File: config.mk
export PLATFORM = asap7
export DESIGN_NAME = calc_multi
export DESIGN_NICKNAME = d
export VERILOG_FILES = /design/src/rtl/calc_pkg.sv /design/src/rtl/calc_disp_serializer.sv /design/src/rtl/calc_multi.sv
export SDC_FILE = /design/constraint.sdc
export NUM_CORES = 1
export LEC_CHECK = 0
export ABC_AREA = 1
export BUFFER_PORTS_ARGS = -buffer_cell BUFx4_ASAP7_75t_R
export CAP_MARGIN = 15
export CORE_AREA = 1 1 26.3 26.5
export CORNER = BC
export CTS_CLUSTER_SIZE = 25
export DETAILED_ROUTE_END_ITERATION = 7
export DIE_AREA = 0 0 27.3 27.5
export GPL_ROUTABILITY_DRIVEN = 0
export MAX_ROUTING_LAYER = M5
export PLACE_DENSITY = 0.8
export SLEW_MARGIN = 20
export SYNTH_ARGS = -nofsm -noshare
export SYNTH_HDL_FRONTEND = slang
export SYNTH_SLANG_ARGS = --single-unit
File: constraint.sdc
# times in ps, capacitances in fF
create_clock -name clock -period 1159 [get_ports clock]
set_input_delay 231.8 -clock clock [delete_from_list [all_inputs] [get_ports clock]]
set_output_delay 231.8 -clock clock [all_outputs]
set_load 3 [all_outputs]
File: src/rtl/calc_pkg.sv
// calc_pkg: shared types and constants for the
// multi-digit keypad calculator.
package calc_pkg;

  typedef enum logic [2:0] {
    WAIT_A = 3'd0,
    WAIT_B = 3'd1,
    MULT   = 3'd2,
    PRINT  = 3'd3,
    ERROR  = 3'd4
  } state_e;

  localparam logic [3:0] CMD_ADD = 4'hA;
  localparam logic [3:0] CMD_SUB = 4'hB;
  localparam logic [3:0] CMD_MUL = 4'hC;
  localparam logic [3:0] CMD_CLR = 4'hD;
  localparam logic [3:0] CMD_EQ  = 4'hE;
  localparam logic [3:0] CMD_BS  = 4'hF;

  localparam logic [1:0] ST_ERR   = 2'b00;
  localparam logic [1:0] ST_BUSY  = 2'b01;
  localparam logic [1:0] ST_READY = 2'b10;
  localparam logic [1:0] ST_PRINT = 2'b11;

  localparam logic [3:0] ERR_DIGIT = 4'hE;

  function automatic logic is_op(
    input logic [3:0] c
  );
    return (c == CMD_ADD) || (c == CMD_SUB) ||
           (c == CMD_MUL);
  endfunction

endpackage

File: src/rtl/calc_disp_serializer.sv
// calc_disp_serializer: emits a value one decimal
// digit per cycle, least significant position first.
module calc_disp_serializer
  import calc_pkg::*;
#(
  parameter int DIGITS = 8,
  parameter int W      = $clog2(10**DIGITS),
  parameter int PW     = $clog2(DIGITS)
) (
  input  logic          clock,
  input  logic          reset,
  input  logic          start,
  input  logic [W-1:0]  value,
  input  logic          err,
  output logic [3:0]    data,
  output logic [PW-1:0] pos,
  output logic          disp_valid,
  output logic          done
);

  logic [W-1:0]  shadow_q, shadow_d;
  logic [PW-1:0] cnt_q, cnt_d;
  logic          run_q, run_d;
  logic          err_q, err_d;
  logic [3:0]    data_q, data_d;
  logic [PW-1:0] pos_q, pos_d;
  logic          dv_q, dv_d;

  // load on start, then peel one digit per cycle
  always_comb begin
    shadow_d = shadow_q;
    cnt_d    = cnt_q;
    run_d    = run_q;
    err_d    = err_q;
    data_d   = data_q;
    pos_d    = pos_q;
    dv_d     = 1'b0;
    if (start) begin
      shadow_d = value;
      err_d    = err;
      cnt_d    = '0;
      run_d    = 1'b1;
    end else if (run_q) begin
      data_d   = err_q ? ERR_DIGIT
               : 4'(shadow_q % W'(10));
      pos_d    = cnt_q;
      dv_d     = 1'b1;
      shadow_d = shadow_q / W'(10);
      if (cnt_q == PW'(DIGITS-1))
        run_d = 1'b0;
      else
        cnt_d = cnt_q + PW'(1);
    end
  end

  // serializer state and registered outputs
  always_ff @(posedge clock or posedge reset) begin
    if (reset) begin
      shadow_q <= '0;
      cnt_q    <= '0;
      run_q    <= 1'b0;
      err_q    <= 1'b0;
      data_q   <= '0;
      pos_q    <= '0;
      dv_q     <= 1'b0;
    end else begin
      shadow_q <= shadow_d;
      cnt_q    <= cnt_d;
      run_q    <= run_d;
      err_q    <= err_d;
      data_q   <= data_d;
      pos_q    <= pos_d;
      dv_q     <= dv_d;
    end
  end

  assign data       = data_q;
  assign pos        = pos_q;
  assign disp_valid = dv_q;
  assign done = dv_q && (pos_q == PW'(DIGITS-1));

endmodule

File: src/rtl/calc_multi.sv
// calc_multi: keypad calculator with decimal entry,
// add/sub, shift-add multiply and digit display.
module calc_multi
  import calc_pkg::*;
#(
  parameter int DIGITS = 8,
  parameter int W      = $clog2(10**DIGITS),
  parameter int PW     = $clog2(DIGITS)
) (
  input  logic          clock,
  input  logic          reset,
  input  logic          cmd_valid,
  input  logic [3:0]    cmd,
  output logic          cmd_ready,
  output logic [1:0]    status,
  output logic [3:0]    data,
  output logic [PW-1:0] pos,
  output logic          disp_valid,
  output logic [2:0]    state
);

  localparam int CW = $clog2(W+1);
  localparam logic [W-1:0] MAXW = W'(10**DIGITS-1);

  state_e          state_q, state_d;
  state_e          next_q, next_d;
  logic [W-1:0]    a_q, a_d;
  logic [W-1:0]    b_q, b_d;
  logic [W-1:0]    entry_q, entry_d;
  logic [3:0]      op_q, op_d;
  logic            fresh_q, fresh_d;
  logic [2*W-1:0]  acc_q, acc_d;
  logic [2*W-1:0]  mcand_q, mcand_d;
  logic [CW-1:0]   mcnt_q, mcnt_d;
  logic            fin_q, fin_d;

  logic            accept;
  logic            start, start_err;
  logic            done;
  logic [W+3:0]    app;
  logic [W:0]      sum;

  assign accept = cmd_valid && cmd_ready;
  assign app = {4'b0, entry_q} * (W+4)'(10)
             + {{W{1'b0}}, cmd};
  assign sum = {1'b0, a_q} + {1'b0, entry_q};

  // command decode, arithmetic and next state
  always_comb begin
    state_d   = state_q;
    next_d    = next_q;
    a_d       = a_q;
    b_d       = b_q;
    entry_d   = entry_q;
    op_d      = op_q;
    fresh_d   = fresh_q;
    acc_d     = acc_q;
    mcand_d   = mcand_q;
    mcnt_d    = mcnt_q;
    fin_d     = fin_q;
    start     = 1'b0;
    start_err = 1'b0;
    if (accept && cmd == CMD_CLR) begin
      a_d     = '0;
      b_d     = '0;
      entry_d = '0;
      op_d    = '0;
      fresh_d = 1'b0;
      start   = 1'b1;
      state_d = PRINT;
      next_d  = WAIT_A;
    end else begin
      unique case (state_q)
        WAIT_A, WAIT_B: if (accept) begin
          start   = 1'b1;
          state_d = PRINT;
          next_d  = state_q;
          unique case (1'b1)
            cmd < 4'd10: begin
              fresh_d = 1'b0;
              if (fresh_q)
                entry_d = {{(W-4){1'b0}}, cmd};
              else if (app <= {4'b0, MAXW})
                entry_d = app[W-1:0];
            end
            cmd == CMD_BS: begin
              entry_d = entry_q / W'(10);
              fresh_d = 1'b0;
            end
            is_op(cmd): begin
              op_d    = cmd;
              fresh_d = 1'b0;
              if (state_q == WAIT_A) begin
                a_d     = entry_q;
                entry_d = '0;
                next_d  = WAIT_B;
              end
            end
            cmd == CMD_EQ: if (state_q == WAIT_B) begin
              b_d = entry_q;
              if (op_q == CMD_MUL) begin
                start   = 1'b0;
                state_d = MULT;
                acc_d   = '0;
                mcand_d = {{W{1'b0}}, a_q};
                mcnt_d  = '0;
              end else if (op_q == CMD_SUB) begin
                if (a_q < entry_q) begin
                  start_err = 1'b1;
                  next_d    = ERROR;
                end else begin
                  entry_d = a_q - entry_q;
                  fresh_d = 1'b1;
                  next_d  = WAIT_A;
                end
              end else begin
                if (sum > {1'b0, MAXW}) begin
                  start_err = 1'b1;
                  next_d    = ERROR;
                end else begin
                  entry_d = sum[W-1:0];
                  fresh_d = 1'b1;
                  next_d  = WAIT_A;
                end
              end
            end
            default: ;
          endcase
        end
        MULT: begin
          if (b_q[0])
            acc_d = acc_q + mcand_q;
          mcand_d = mcand_q << 1;
          b_d     = b_q >> 1;
          mcnt_d  = mcnt_q + CW'(1);
          if (mcnt_q == CW'(W-1)) begin
            state_d = PRINT;
            fin_d   = 1'b1;
          end
        end
        PRINT: begin
          if (fin_q) begin
            fin_d = 1'b0;
            start = 1'b1;
            if (acc_q > {{W{1'b0}}, MAXW}) begin
              start_err = 1'b1;
              next_d    = ERROR;
            end else begin
              entry_d = acc_q[W-1:0];
              fresh_d = 1'b1;
              next_d  = WAIT_A;
            end
          end else if (done) begin
            state_d = next_q;
          end
        end
        ERROR: ;
        default: state_d = WAIT_A;
      endcase
    end
  end

  // architectural registers
  always_ff @(posedge clock or posedge reset) begin
    if (reset) begin
      state_q <= WAIT_A;
      next_q  <= WAIT_A;
      a_q     <= '0;
      b_q     <= '0;
      entry_q <= '0;
      op_q    <= '0;
      fresh_q <= 1'b0;
      acc_q   <= '0;
      mcand_q <= '0;
      mcnt_q  <= '0;
      fin_q   <= 1'b0;
    end else begin
      state_q <= state_d;
      next_q  <= next_d;
      a_q     <= a_d;
      b_q     <= b_d;
      entry_q <= entry_d;
      op_q    <= op_d;
      fresh_q <= fresh_d;
      acc_q   <= acc_d;
      mcand_q <= mcand_d;
      mcnt_q  <= mcnt_d;
      fin_q   <= fin_d;
    end
  end

  // status follows the current state
  always_comb begin
    status    = ST_READY;
    cmd_ready = 1'b0;
    unique case (state_q)
      WAIT_A, WAIT_B: cmd_ready = 1'b1;
      MULT:  status = ST_BUSY;
      PRINT: status = ST_PRINT;
      ERROR: begin
        status    = ST_ERR;
        cmd_ready = 1'b1;
      end
      default: status = ST_ERR;
    endcase
  end

  assign state = state_q;

  calc_disp_serializer #(
    .DIGITS (DIGITS),
    .W      (W),
    .PW     (PW)
  ) u_ser (
    .clock      (clock),
    .reset      (reset),
    .start      (start),
    .value      (entry_d),
    .err        (start_err),
    .data       (data),
    .pos        (pos),
    .disp_valid (disp_valid),
    .done       (done)
  );

endmodule

==> metrics.md, run 1 <==
| Metric | Value |
|---|---|
| Slew margin rel. | 29.7% |
| Global-route wire length before repair | 13.1 mm |
| Path type of the worst setup path | reg2reg |
| Mapped Avg Cell Area | 0.122 um2 |
| Top cells by area in the synthesized netlist | DFFASRHQNx1 (25%), XOR2x2 (8.3%), NOR2x1 (8.0%) |
| Top-area cell type share of the netlist area | 25.0% |
| DP Area | 401 um2 |
| Area added between synthesis and finish | 11.5% |
| Largest net degree at the start of global routing | 116 |
| Hold Crit Depth | 1 |
| Hold path start | u_ser.shadow_q[0] |
| Hpwl dp | 6.26 mm |
| Clock sink count | 246 |
| Hold_ws | 39.1 ps |
| Total CTS buffers | 16 |
| Sequential fraction of the synthesis area | 25.0% |
| Post-Syn Area | 373 um2 |
| #FFs+latches synth | 246 |
| Clock Root Buffer | BUFx8 |
| Crit. End Element | flop |
| CTS tree | built |
| Max-cap viol count | 0 |
| Cells after synthesis | 3,066 |
| Top_reg_cell synth | DFFASRHQNx1 |
| Die Width | 27.3 um |
| Reg-to-Reg Start | entry_q[24] |
| Clk Latency, worst-skew pair | 71 ps |
| Ant diodes | 0 |
| Die area | 751 um2 |
| Setup TNS | -1274 ps |
| Vias per cell | 7.84 |
| Top Family by Delay on Critical Path | compound AO/OA/AOI/OAI gates |
| Crit-path max FO | 5 |
| Initial core utilization | 58.1% |
| Initial drt markers | 735 |
| Synth cell types | 50 |
| Final worst slack | -152 ps |
| # IOs | 21 |
| Tot GR Track Use | 16.9% |
| Synth cell count leaders | INVx1 (400), NOR2x1 (340), AO21x1 (267), NAND2x1 (256), DFFASRHQNx1 (246) |
| Slew of the pin with the lowest slew margin | 225 ps |
| Most frequent cell after synthesis | INVx1 |
| Number of global-route vias before repair | 26,840 |
| Reg2Reg Setup Slack | -152 ps |
| Most used cell, CP | OAI21x1 |
| H-tree depth | 1 |
| Hold Path Class | reg2reg |
| Share of layout cells above drive strength 1 | 29.4% |
| RSZ-0062 raised after global routing | yes |
| Tcrit/Tclk final | 113% |
| Setup violations, final | 13 |
| Run status | complete, but fails checks |
| Via count | 29,274 |
| Total gr overflow | 0 |
| Final net count | 3,506 |
| Num rows | 94 |
| Final core utilization | 64.8% |
| Crit path largest cell delay | 50 ps |
| WP depth | 70 |
| Vert. Die Dim | 27.5 um |
| Wire per inst | 2.22 um |
| WL final | 8.27 mm |
| Worst setup SP type | flop |
| Hold EP | u_ser.data[0] |
| Crit path buf inv count | 9 |
| IO Port Bufs | 20 |
| Tmin final | 1311 ps |
| Top cell type by total area after synthesis | DFFASRHQNx1 |
| Final Slew Violations | 0 |
| R2R cell count | 70 |
| Worst path arrival time | 1365 ps |
| Final instance area | 416 um2 |
| Reg-to-Reg End | u_ser.shadow_q[0] |
| DRT Pass-1 Iters | 5 |
| Number of routed nets with antenna violations | 0 |
| Achievable Freq | 763 MHz |
| Worst Clk Skew | 9.90 ps |
| Req. time, crit path | 1213 ps |
| Slowest CP cell | DFFASRHQNx1 |
| Failing checks | setup timing |
| DRC errors left | 0 |
| Reg clk slew, reported paths | 18 ps |
| Yosys warns | 1 |
| Fraction of registers with async set/reset | 100% |
| Final Hold Viols | 0 |
| Core area | 641 um2 |
| Clock buffer depth | 3 |
stage by stage:
stage / worst slack, ps / std cells
after global routing: -202 / 3733
after global placement: -111 / 3642
final: -152 / 3733
after detailed placement: -149 / 3642
after CTS: -144 / 3707
after floorplan: -97.1 / 3311
sequential cells by signal, indices dropped and copies added, names as in the netlist, 4 cells and up:
register,flops
a_q,27
acc_q,54
b_q,27
entry_q,27
mcand_q,54
mcnt_q,5
op_q,4
u_ser.data,4
u_ser.shadow_q,27
worst reg2reg max path: cells and delay by family, from the launching register on:
kind | cells | stage delay (ps)
buf+inv | 9 | 131
flops | 1 | 50
compound gates | 32 | 499
simple gates | 18 | 292
xor+xnor | 11 | 327
placed cells by master, fill, tap and decap left out, types with 43 or more instances in the layout:
cell / count
AND2x2: 140
AND3x1: 57
AO21x1: 266
AO221x1: 81
AO32x1: 126
AOI21x1: 129
BUFx3: 282
DFFASRHQNx1: 246
INVx1: 392
NAND2x1: 249
NOR2x1: 331
OA21x2: 144
OAI21x1: 127
OAI22x1: 48
TIEHIx1: 246
XNOR2x2: 43
XOR2x2: 194
layer usage:
| metal | share of wire (%) | up-vias | wire length (um) | GRT usage [%] |
|---|---|---|---|---|
| M1 | - | 10981 | - | - |
| M2 | 33 | 16111 | 2730 | 30.7 |
| M3 | 52 | 2040 | 4340 | 28.5 |
| M4 | 13 | 142 | 1060 | 1.98 |
| M5 | 1.7 | 0 | 141 | 1.63 |
| M6 | 0 | 0 | 0 | - |
| M7 | 0 | - | 0 | - |
cells by family (layout without fill, tap and decap cells):
family          Yosys count  after routing  share of synthesized area (%)
xor+xnor                240            240                           10.3
simple gates            939            939                           23.6
fa+ha+maj                26             26                           1.15
flops                   246            246                           25.0
compound gates         1023           1023                           31.2
buf+inv                 591            777                           8.64
other cells               1            246                         0.0117
how the worst max path moves through the flow:
stage                                  start                end  slack [ps]
after global placement           entry_q[26]  u_ser.shadow_q[0]        -111
after detailed placement         entry_q[24]  u_ser.shadow_q[0]        -149
after global routing             entry_q[24]  u_ser.shadow_q[0]        -202
final                            entry_q[24]  u_ser.shadow_q[0]        -152
after CTS                        entry_q[24]  u_ser.shadow_q[0]        -144
after floorplan           u_ser.shadow_q[24]      u_ser.data[2]         -97
repair_timing:
action	in CTS	in global routing
pin swaps	49	58
setup endpoints to repair	13	15
setup buffers	37	26
hold buffers	0	0
gates resized for setup	14	6
area by class of cell:
class	count	area, um2
tie cells	246	10.8
clock inverters	7	1.63
repair buffers	317	29.1
multi-input cells	2228	249
flip-flops and latches	246	93.3
inverters	432	19.7
well taps	236	6.88
fillers	3162	226
clock buffers	21	5.73
Power of run 1 is left out: the tool's default activity adds up to more than one toggle a clock period on the data nets, which glitch-free logic cannot reach.
==> inputs of run 2 (changes only) <==
Settings changed: CORE_AREA 1 1 26.3 26.5 to 1 1 26.8 27, DIE_AREA 0 0 27.3 27.5 to 0 0 27.8 28, SYNTH_HIERARCHICAL set to 1, SYNTH_MINIMUM_KEEP_SIZE set to 0.
==> metrics.md, run 2 <==
| Metric | Value |
|---|---|
| Run status | complete, but fails checks |
| Failing checks | setup timing |
| XOR/XNOR Fraction of Synth Area | 10.7% (+0.36 points) |
| Placed cell count | 3,762 (+3.3%) |
| CTS tree | built |
| Path type of the worst setup path | reg2reg |
| Max-cap viol count | 0 (unchanged) |
| Slew of the pin with the lowest slew margin | 242 ps (+16.6 ps) |
| Vias per cell | 7.81 (-0.42%) |
| Wire per inst | 2.17 um (-2.1%) |
| Hold Path Class | reg2reg |
| Tcrit/Tclk final | 109% (-4.6 points) |
| Worst Clk Skew | 9.07 ps (-0.835 ps) |
| Top-area cell type share of the netlist area | 24.1% (-0.92 points) |
| DRT Pass-1 Iters | 4 (-1) |
| Clock buffer depth | 3 (unchanged) |
| #FFs+latches synth | 246 (unchanged) |
| Area added between synthesis and finish | 10.7% |
| Top_reg_cell synth | DFFASRHQNx1 |
| Largest registers | acc_q: 54 flops, mcand_q: 54 flops |
| Worst setup SP type | flop |
| Slew margin rel. | 24.5% (-5.2 points) |
| Mapped Avg Cell Area | 0.122 um2 (about the same) |
| Fraction of registers with async set/reset | 100% (unchanged) |
| WL final | 8.33 mm (+0.64%) |
| Slowest CP cell | DFFASRHQNx1 |
| Number of routed nets with antenna violations | 0 (unchanged) |
| Worst path arrival time | 1307 ps (-59 ps) |
| Post-synthesis adder-cell area fraction | 0.847% (-0.30 points) |
| Ant diodes | 0 (unchanged) |
| IO Port Bufs | 20 (unchanged) |
| Clock sink count | 246 (unchanged) |
| Sequential fraction of the synthesis area | 24.1% (-0.92 points) |
| Final worst slack | -99.1 ps (+53.1 ps) |
| Tot GR Track Use | 16.4% (-0.56 points) |
| Final Hold Viols | 0 (unchanged) |
| R2R cell count | 70 (unchanged) |
| Final core utilization | 64.2% (-0.60 points) |
| Top cell type by total area after synthesis | DFFASRHQNx1 |
| Top cells by area in the synthesized netlist | DFFASRHQNx1 (24%), XOR2x2 (9.1%), NOR2x1 (7.9%) |
| Req. time, crit path | 1208 ps (-6 ps) |
| Synth cell count leaders | INVx1 (402), NOR2x1 (349), AO21x1 (306), DFFASRHQNx1 (246), NAND2x1 (237) |
| Vert. Die Dim | 28 um (+1.8%) |
| Initial drt markers | 735 (unchanged) |
| Core area | 668 um2 (+4.1%) |
| Share of layout cells above drive strength 1 | 28.9% (-0.47 points) |
| Most frequent cell after synthesis | INVx1 |
| Post-CTS Hold Buffers | 0 (unchanged) |
| Num rows | 96 (+2.1%) |
| Total CTS buffers | 16 (unchanged) |
| Most common cell after layout, fill and taps aside | INVx1 |
| Global-route wire length before repair | 13.1 mm (+0.13%) |
| Achievable Freq | 795 MHz (+4.2%) |
| Cells after synthesis | 3,186 (+3.9%) |
| Total gr overflow | 0 (unchanged) |
| Hpwl dp | 6.21 mm (-0.92%) |
| H-tree depth | 1 (unchanged) |
| Final net count | 3,602 (+2.7%) |
| Crit path largest cell delay | 43 ps (-7 ps) |
| Die area | 778 um2 (+3.7%) |
| Synth cell types | 50 (unchanged) |
| Yosys warns | 33 (+32) |
| Synthesized-area fraction occupied by and/or/nand/nor cells | 24.8% (+1.2 points) |
| Non-filler instance count after layout | 3,837 (+2.8%) |
| Initial core utilization | 58.0% (-0.15 points) |
| Most frequent cells in the layout | INVx1 (395), NOR2x1 (347), AO21x1 (305) |
| Final Slew Violations | 0 (unchanged) |
| Hold Crit Depth | 1 (unchanged) |
| Setup violations, final | 9 (-4) |
| Number of global-route vias before repair | 26,333 (-1.9%) |
| DRC errors left | 0 (unchanged) |
| Setup TNS | -632 ps (+643 ps) |
| Post-synthesis compound-gate area fraction | 31.2% (-0.038 points) |
| Largest family of logic cells by synthesized area | compound AO/OA/AOI/OAI gates |
| Post-Syn Area | 387 um2 (+3.8%) |
| Clock Root Buffer | BUFx8 |
| Crit-path max FO | 5 (unchanged) |
| Die Width | 27.8 um (+1.8%) |
| Clk Latency, worst-skew pair | 70 ps (about the same) |
| Tmin final | 1258 ps (-53.1 ps) |
| # IOs | 21 (unchanged) |
| Via count | 29,963 (+2.4%) |
| Crit. End Element | flop |
| Largest net degree at the start of global routing | 100 (-14%) |
| Fill cells | 3,694 (+17%) |
| Most used cell, CP | AOI21x1 |
| Reg clk slew, reported paths | 15 ps (-3 ps) |
| RSZ-0062 raised after global routing | yes |
==> run 2: per-layer routing <==
metal	track usage, %	wire length, um
M7	-	0
M6	-	0
M5	1.32	129
M4	1.75	1010
M3	26.8	4240
M2	31.0	2950
==> run 2: cell families (layout without fill, tap and decap cells) <==
| kind of cell | count (synthesis) | count (layout) |
|---|---|---|
| other | 2 | 246 |
| adders and majority gates | 20 | 20 |
| AOI/OAI and AO/OA | 1069 | 1069 |
| xor gates and xnor gates | 257 | 257 |
| DFF | 246 | 246 |
| and+or+nand+nor | 992 | 992 |
| buffers and inverters | 600 | 766 |
==> run 2: final cells by class <==
cell class | instances | area (um2) | share of cell area, %
multi-input cells | 2338 | 262 | 61.2
flip-flops and latches | 246 | 93.3 | 21.8
repair buffers | 309 | 28.8 | 6.73
inverters | 429 | 19.5 | 4.55
tie cells | 246 | 10.8 | 2.51
well taps | 241 | 7.03 | 1.64
clock buffers | 22 | 6.07 | 1.41
clock inverters | 6 | 1.05 | 0.245
==> run 2: timing repair <==
item,CTS,global route
endpoints found under the setup margin,9,12
resized for setup,13,5
setup buffers,25,17
pin swaps,49,35
==> run 2: path summary, 6_finish.rpt <==
path                                     from            end  slack (ps)
max reg2reg                u_ser/shadow_q[26]  u_ser/data[1]         -99
max                        u_ser/shadow_q[26]  u_ser/data[1]         -99
max in group asynchronous               reset         b_q[8]         818
min in group asynchronous               reset    entry_q[18]         190
min reg2reg                      u_ser/pos[0]   u_ser/pos[0]          40
min                              u_ser/pos[0]   u_ser/pos[0]          40
==> run 2: per-stage QoR <==
step / area (um2) / hold WS (ps) / worst slack (ps)
2_1_floorplan: 398 / 37.8 / -61.6
5_1_grt: 429 / 41.3 / -152
6_report: 429 / 40.0 / -99.1
4_1_cts: 426 / 39.9 / -98.2
3_3_place_gp: 416 / 39.7 / -88.8
3_5_place_dp: 416 / 39.4 / -101
==> run 2: critical path, delay by kind of cell, from the launching register on <==
family / cells / cell delay [ps]
AO/OA/AOI/OAI: 28 / 445
flip-flops: 1 / 43
buffers and inverters: 7 / 96
XOR/XNOR: 10 / 297
AND/OR/NAND/NOR: 25 / 339
Power of run 2 is left out for the same reason.
